===== src/rtl/lj_force_accumulator.sv =====
// LJ force accumulator: sums the per-pair force stream of one reference particle through
// three-stage pipelined single-precision adders (one per axis) and emits the total force.
package md_pkg;
  localparam int DATA_WIDTH = 32;
  typedef struct packed {
    logic [DATA_WIDTH-1:0] x;
    logic [DATA_WIDTH-1:0] y;
    logic [DATA_WIDTH-1:0] z;
  } data_tuple_t;
endpackage

// Three-register IEEE single adder: align, add/sub, normalize+round (RNE). Subnormals flush to zero.
module lj_fp_add (
  input  logic        clk,
  input  logic        clr,
  input  logic        ena,
  input  logic [31:0] a_i,
  input  logic [31:0] b_i,
  output logic [31:0] y_o
);
  logic [31:0] big, sml;
  logic        s1_sgn_q, s1_sub_q;
  logic [7:0]  s1_exp_q, s1_dif_q;
  logic [23:0] s1_mb_q, s1_ms_q;
  logic [27:0] s2_sum_q;
  logic [7:0]  s2_exp_q;
  logic        s2_sgn_q, s2_sub_q;
  logic [31:0] y_q, y_d;
  logic [4:0]  dcap, lz;
  logic [50:0] ext;
  logic [26:0] al, nrm;
  logic [27:0] sum;
  logic [24:0] mr;
  logic        rup;
  logic signed [9:0] e, e2;

  assign big = (b_i[30:0] > a_i[30:0]) ? b_i : a_i;
  assign sml = (b_i[30:0] > a_i[30:0]) ? a_i : b_i;

  always_comb begin
    dcap = (s1_dif_q > 8'd27) ? 5'd27 : s1_dif_q[4:0];
    ext  = {s1_ms_q, 27'b0} >> dcap;
    al   = {ext[50:25], |ext[24:0]};
    sum  = s1_sub_q ? ({1'b0, s1_mb_q, 3'b0} - {1'b0, al})
                    : ({1'b0, s1_mb_q, 3'b0} + {1'b0, al});
  end

  always_comb begin
    lz = 5'd27;
    for (int i = 0; i < 27; i++)
      if (s2_sum_q[i]) lz = 5'(26 - i);
    if (s2_sum_q[27]) begin
      nrm = {s2_sum_q[27:2], s2_sum_q[1] | s2_sum_q[0]};
      e   = $signed({2'b0, s2_exp_q}) + 10'sd1;
    end else begin
      nrm = s2_sum_q[26:0] << lz;
      e   = $signed({2'b0, s2_exp_q}) - $signed({5'b0, lz});
    end
    rup = nrm[2] & (nrm[1] | nrm[0] | nrm[3]);
    mr  = {1'b0, nrm[26:3]} + {24'b0, rup};
    e2  = e + $signed({9'b0, mr[24]});
    if (s2_sum_q == '0)         y_d = {s2_sgn_q & ~s2_sub_q, 31'b0};
    else if (e2 <= 10'sd0)      y_d = {s2_sgn_q, 31'b0};
    else if (e2 >= 10'sd255)    y_d = {s2_sgn_q, 8'hff, 23'b0};
    else                        y_d = {s2_sgn_q, e2[7:0], mr[24] ? mr[23:1] : mr[22:0]};
  end

  always_ff @(posedge clk or posedge clr) begin
    if (clr) begin
      s1_sgn_q <= 1'b0; s1_sub_q <= 1'b0; s1_exp_q <= '0; s1_dif_q <= '0;
      s1_mb_q  <= '0;   s1_ms_q  <= '0;
      s2_sum_q <= '0;   s2_exp_q <= '0;   s2_sgn_q <= 1'b0; s2_sub_q <= 1'b0;
      y_q      <= '0;
    end else if (ena) begin
      s1_sgn_q <= big[31];
      s1_sub_q <= big[31] ^ sml[31];
      s1_exp_q <= big[30:23];
      s1_dif_q <= big[30:23] - sml[30:23];
      s1_mb_q  <= (big[30:23] == 8'd0) ? 24'd0 : {1'b1, big[22:0]};
      s1_ms_q  <= (sml[30:23] == 8'd0) ? 24'd0 : {1'b1, sml[22:0]};
      s2_sum_q <= sum;
      s2_exp_q <= s1_exp_q;
      s2_sgn_q <= s1_sgn_q;
      s2_sub_q <= s1_sub_q;
      y_q      <= y_d;
    end
  end

  assign y_o = y_q;
endmodule

module lj_force_accumulator
  import md_pkg::*;
#(
  parameter int ID_WIDTH  = 16,
  parameter int CNT_WIDTH = 10
) (
  input  logic                 clk,
  input  logic                 rst,
  input  logic                 force_valid,
  input  data_tuple_t          force_in,
  input  logic                 force_last,
  input  logic [ID_WIDTH-1:0]  force_ref_id,
  output logic                 acc_ready,
  output data_tuple_t          acc_out,
  output logic [ID_WIDTH-1:0]  acc_ref_id,
  output logic [CNT_WIDTH-1:0] acc_pair_cnt,
  output logic                 acc_valid,
  input  logic                 out_ready,
  output logic                 drop_err
);
  localparam int NAX = 3;
  typedef logic [NAX-1:0][DATA_WIDTH-1:0] vec_t;
  typedef enum logic [2:0] {IDLE, ACCUM, DRAIN, RED1, RED2, OUT} state_t;

  state_t               state_q, state_d;
  logic [1:0]           slot_q, slot_d, ph_q, ph_d, slot_inc;
  logic [ID_WIDTH-1:0]  id_q, id_d, out_id_q, out_id_d;
  logic [CNT_WIDTH-1:0] cnt_q, cnt_d, out_cnt_q, out_cnt_d;
  logic [2:0][NAX-1:0][DATA_WIDTH-1:0] lane_q, lane_d;
  vec_t                 out_sum_q, out_sum_d, fin, ax, ay, res, res_m;
  logic                 drop_q, drop_d, accept, iss_vld, ena;
  logic [3:1]           vld_pipe_q;

  assign fin       = force_in;
  assign acc_ready = (state_q == IDLE) || (state_q == ACCUM);
  assign accept    = force_valid & acc_ready;
  assign slot_inc  = (slot_q == 2'd2) ? 2'd0 : slot_q + 2'd1;
  // Results whose issue slot carried no live partial sum read as +0.0.
  assign res_m     = vld_pipe_q[3] ? res : '0;
  assign ena       = (state_q != IDLE) | accept;

  for (genvar g = 0; g < NAX; g++) begin : g_ax
    lj_fp_add u_add (
      .clk(clk), .clr(rst), .ena(ena),
      .a_i(ax[g]), .b_i(ay[g]), .y_o(res[g])
    );
  end

  always_comb begin
    state_d   = state_q;
    slot_d    = slot_q;
    ph_d      = ph_q;
    id_d      = id_q;
    cnt_d     = cnt_q;
    lane_d    = lane_q;
    out_sum_d = out_sum_q;
    out_id_d  = out_id_q;
    out_cnt_d = out_cnt_q;
    drop_d    = drop_q | (force_valid & ~acc_ready);
    ax        = '0;
    ay        = '0;
    iss_vld   = 1'b0;
    case (state_q)
      IDLE: begin
        slot_d = 2'd0;
        ph_d   = 2'd0;
        if (accept) begin
          ax      = fin;
          iss_vld = 1'b1;
          id_d    = force_ref_id;
          cnt_d   = CNT_WIDTH'(1);
          slot_d  = 2'd1;
          state_d = force_last ? DRAIN : ACCUM;
        end
      end
      ACCUM: begin
        ax      = accept ? fin : '0;
        ay      = res_m;
        iss_vld = 1'b1;
        slot_d  = slot_inc;
        if (accept) begin
          cnt_d = (&cnt_q) ? cnt_q : cnt_q + CNT_WIDTH'(1);
          if (force_last) state_d = DRAIN;
        end
      end
      DRAIN: begin
        lane_d[slot_q] = res_m;
        slot_d = slot_inc;
        ph_d   = ph_q + 2'd1;
        if (ph_q == 2'd2) begin
          state_d = RED1;
          ph_d    = 2'd0;
        end
      end
      RED1: begin
        ax      = lane_q[0];
        ay      = lane_q[1];
        iss_vld = (ph_q == 2'd0);
        ph_d    = ph_q + 2'd1;
        if (ph_q == 2'd2) begin
          state_d = RED2;
          ph_d    = 2'd0;
        end
      end
      RED2: begin
        ax      = res;
        ay      = lane_q[2];
        iss_vld = (ph_q == 2'd0);
        ph_d    = ph_q + 2'd1;
        if (ph_q == 2'd3) begin
          out_sum_d = res;
          out_id_d  = id_q;
          out_cnt_d = cnt_q;
          state_d   = OUT;
        end
      end
      OUT: begin
        if (out_ready) begin
          state_d = IDLE;
          slot_d  = 2'd0;
        end
      end
      default: state_d = IDLE;
    endcase
  end

  always_ff @(posedge clk or posedge rst) begin
    if (rst) begin
      state_q    <= IDLE;
      slot_q     <= '0;
      ph_q       <= '0;
      id_q       <= '0;
      cnt_q      <= '0;
      lane_q     <= '0;
      out_sum_q  <= '0;
      out_id_q   <= '0;
      out_cnt_q  <= '0;
      drop_q     <= 1'b0;
      vld_pipe_q <= '0;
    end else begin
      state_q    <= state_d;
      slot_q     <= slot_d;
      ph_q       <= ph_d;
      id_q       <= id_d;
      cnt_q      <= cnt_d;
      lane_q     <= lane_d;
      out_sum_q  <= out_sum_d;
      out_id_q   <= out_id_d;
      out_cnt_q  <= out_cnt_d;
      drop_q     <= drop_d;
      if (ena) vld_pipe_q <= {vld_pipe_q[2:1], iss_vld};
    end
  end

  assign acc_out      = out_sum_q;
  assign acc_ref_id   = out_id_q;
  assign acc_pair_cnt = out_cnt_q;
  assign acc_valid    = (state_q == OUT);
  assign drop_err     = drop_q;
endmodule


===== config.mk =====
export PLATFORM = ihp-sg13g2
export DESIGN_NAME = lj_force_accumulator
export DESIGN_NICKNAME = d
export VERILOG_FILES = /design/src/rtl/lj_force_accumulator.sv
export SDC_FILE = /design/constraint.sdc
export NUM_CORES = 2
export LEC_CHECK = 0
export BUFFER_PORTS_ARGS = -buffer_cell sg13g2_buf_2
export CORE_MARGIN = 25
export CORE_UTILIZATION = 35
export CTS_BUF_LIST = sg13g2_buf_16
export CTS_CLUSTER_DIAMETER = 50
export DETAILED_ROUTE_END_ITERATION = 16
export PLACE_DENSITY_LB_ADDON = 0.2
export SLEW_MARGIN = 20
export SYNTH_ARGS = -nofsm -noshare
export SYNTH_HDL_FRONTEND = slang
export SYNTH_HIERARCHICAL = 1
export SYNTH_SLANG_ARGS = --single-unit

===== constraint.sdc =====
create_clock -name clk -period 20.1 [get_ports clk]
set_input_delay 3.015 -clock clk [delete_from_list [all_inputs] [get_ports clk]]
set_output_delay 3.015 -clock clk [all_outputs]
set_load 0.01 [all_outputs]

==> summary.md <==
| Metric | Value |
|---|---|
| Pwr dens | `between 80 and 90 mW/mm^2` |
| Inserted Diodes | `0` |
| WHS | `0.279 ns` |
| Largest net degree at the start of global routing | `17` |
| Most common cell after layout, fill and taps aside | `o21ai_1` |
| Routability cong. | `0.566` |
| Root buffer cell | `buf_16` |
| Rel. slew slack | `74.0%` |
| FILL cells | `24009` |
| Worst skew pair latency | `~0.48 ns` |
| Fmax | `145 MHz` |
| Metal3 usage | `18.0%` |
| Design Power | `12000 uW` |
| Status | `finished with violations` |
| Final worst-path cycle share | `34.4%` |
| Worst-Margin Slew | `0.652 ns` |
| Layout area overhead | `4.63%` |
| WL final | `359 mm` |
| RSZ-0062 raised after global routing | `false` |
| TritonCTS clock tree | `done` |
| DRT iter0 DRCs | `5360` |
| Peak fanout along the critical path | `8` |
| Setup crit start kind | `input pin` |
| Most frequent cells in the layout | `o21ai_1 (1305), nand2_1 (1097), buf_1 (943)` |
| Hold Vio Cnt, Final | `0` |
| Postcts setup bufs | `0` |
| H-tree lvl count | `5` |
| Max-Cap Viols | `0` |
| Initial Utilization | `35.2%` |
| Area leader, netlist | `dfrbpq_1` |
| N_taps | `0` |
| Finish-stage setup viols | `0` |
| Number of global-route vias before repair | `69241` |
| CP peak stage delay | `0.28 ns` |
| Seq/Total Area, Yosys | `32.4%` |
| Vias per cell | `7.15` |
| Ys flop type | `dfrbpq_1` |
| I/O pin cnt | `242` |
| Crit path arrival time | `a little over 7 ns` |
| Core Area | `0.367 mm^2` |
| Metal4 Use GR | `less than 1%` |
| Die width | `657 um` |
| Routed vias | `69413` |
| Proportion of layout cells with a drive suffix above 1 | `~7.1%` |
| Setup crit end kind | `register` |
| Total Routing Usage GR | `between 10% and 20%` |
| Most used routing layer | `Metal2` |
| Leak Pwr | `15.1 uW` |
| First-pass GRT wire length | `525 mm` |
| GR Overflow Total | `0` |
| ANT nets after route | `0` |
| Maximum buffer depth of the clock tree | `4` |
| # nets final | `between 9000 and 10000` |
| Setup TNS | `0 ns` |
| Crit-path leading delay family | `buffers and inverters` |
| Port bufs | `241` |
| Pins over their fanout limit | `1` |
| Tmin final | `a little under 7 ns` |
| Critical path class | `in2reg` |
| Synth Area per Inst | `13.8 um^2` |
| Syn Std Cell Area | `0.129 mm^2` |
| Min setup slack post-route | `between 10 and 15 ns` |
| Violated checks | `max-fanout violations` |
| Cts hold-fix bufs | `0` |
| Syn Nets | `9506` |
| Area contributors post-synth | `dfrbpq_1 (32%), o21ai_1 (9.2%), mux2_1 (7.4%)` |
| Dpl hpwl | `293 mm` |
| Number of distinct library cells after synthesis | `43` |
| Initial antenna violation count | `2` |
| Worst path bufs/invs | `9` |
| Synthesized flop and latch total | `855` |
| Max Slew Vio Count | `0` |
| Metal2 GRT Util | `~23%` |
| Util after Layout | `~37%` |
| CTS-repair resized insts | `0` |
| Slowest CP cell | `buf_1` |
| Die Ht | `657 um` |
| DRC violations left | `0` |
| Top-area cell type share of the netlist area | `32.4%` |
| CTS clk-pin slew, worst paths | `around 0.020 ns` |
| YS warnings | `6` |
| Die Footprint | `around 0.43 mm^2` |
| Reg2reg path depth | `28` |
| Pre-CTS setup slack | `~13 ns` |
| Num CTS Buffers | `210` |
| WP depth | `27` |
| First-pass detailed-route iteration total | `5` |
| VDD IR max | `5.97 mV` |
| Setup Skew | `about 0.056 ns` |
| Worst hold path class | `reg2reg` |
| Sink Count | `855` |
| CP dominant cell by count | `buf_1` |
| WHS Path Cells | `2` |
| Site row count | `160` |
| Routed wire per std cell | `36.9 um` |
| Critical Path RT | `20.38 ns` |
| Post-Synthesis Cells | `approximately 9400` |
kinds of logic after synthesis:
family	count (synthesis)	synth area share (%)
AOI/OAI and AO/OA	2598	20.2
xor gates and xnor gates	304	3.42
buffers and inverters	1800	13.6
DFF	855	32.4
muxes	557	8.34
and+or+nand+nor	3275	22.0
through the flow:
stage / instances / instance area, um^2
floorplan: 9389 / 129000
global placement: 9382 / 124000
detailed placement: 9382 / 124000
CTS: 9712 / 135000
global route: 9712 / 135000
finish: 9712 / 135000
registers in the layout, indices dropped and copies added (netlist names), 10 cells and up:
| signal | flops |
|---|---|
| g_ax.u_add/s1_mb_q | 72 |
| lane_q | 288 |
| id_q | 16 |
| acc_out | 96 |
| acc_ref_id | 16 |
| cnt_q | 10 |
| acc_pair_cnt | 10 |
| g_ax.u_add/s1_ms_q | 72 |
| g_ax.u_add/s2_exp_q | 24 |
| g_ax.u_add/s1_exp_q | 24 |
| g_ax.u_add/s1_dif_q | 24 |
| g_ax.u_add/y_o | 96 |
| g_ax.u_add/s2_sum_q | 84 |
synthesized netlist by cell type (all sizes together) (90+ instances only):
| master | instances |
|---|---|
| o21ai | 1305 |
| buf | 1192 |
| nand2 | 1110 |
| dfrbpq | 855 |
| nor2 | 637 |
| inv | 608 |
| a21oi | 537 |
| mux2 | 524 |
| a22oi | 431 |
| nand3 | 413 |
| xnor2 | 234 |
| a221oi | 204 |
| nor3 | 197 |
| nand2b | 182 |
| nor2b | 125 |
| and2 | 123 |
| a21o | 121 |
| nor4 | 110 |
| nand4 | 90 |
path summary, 6_finish.rpt:
path | slack [ns] | start | end
setup reg to reg | 14.75 | state_q[1] | g_ax[2].u_add/s1_mb_q[8]
setup / recovery | 13.19 | force_valid | g_ax[1].u_add/s1_ms_q[7]
max in group asynchronous | 15.17 | rst | acc_out[75]
min in group asynchronous | 3.05 | rst | lane_q[63]
hold reg to reg | 0.28 | lane_q[65] | lane_q[65]
hold / removal | 0.28 | lane_q[65] | lane_q[65]
routing by layer:
layer | vias up | wire length (um)
Metal4 | 86 | 19300
Metal3 | 2465 | 173000
Metal2 | 33411 | 166000
Metal5 | - | 1290
Metal1 | 33451 | -
worst min-delay path: stages (launching register included):
cell and delay (ns):
dfrbpq_1 0.17, nand2_1 0.03, o21ai_1 0.04
cell type report:
class                   instances  area (um^2)  area share, %
clock buffers                 230        10400           7.72
inverters                     608         3340           2.47
clock inverters               100          787          0.583
flip-flops and latches        855        41900           31.0
multi-input cells            6734        69600           51.5
repair buffers               1185         9040           6.69
where the power goes:
part	internal (uW)	switching (uW)
clock network	1690	714
logic	2280	3750
registers	3190	391
total	7160	4850
Power figures use the tool's default switching activity.
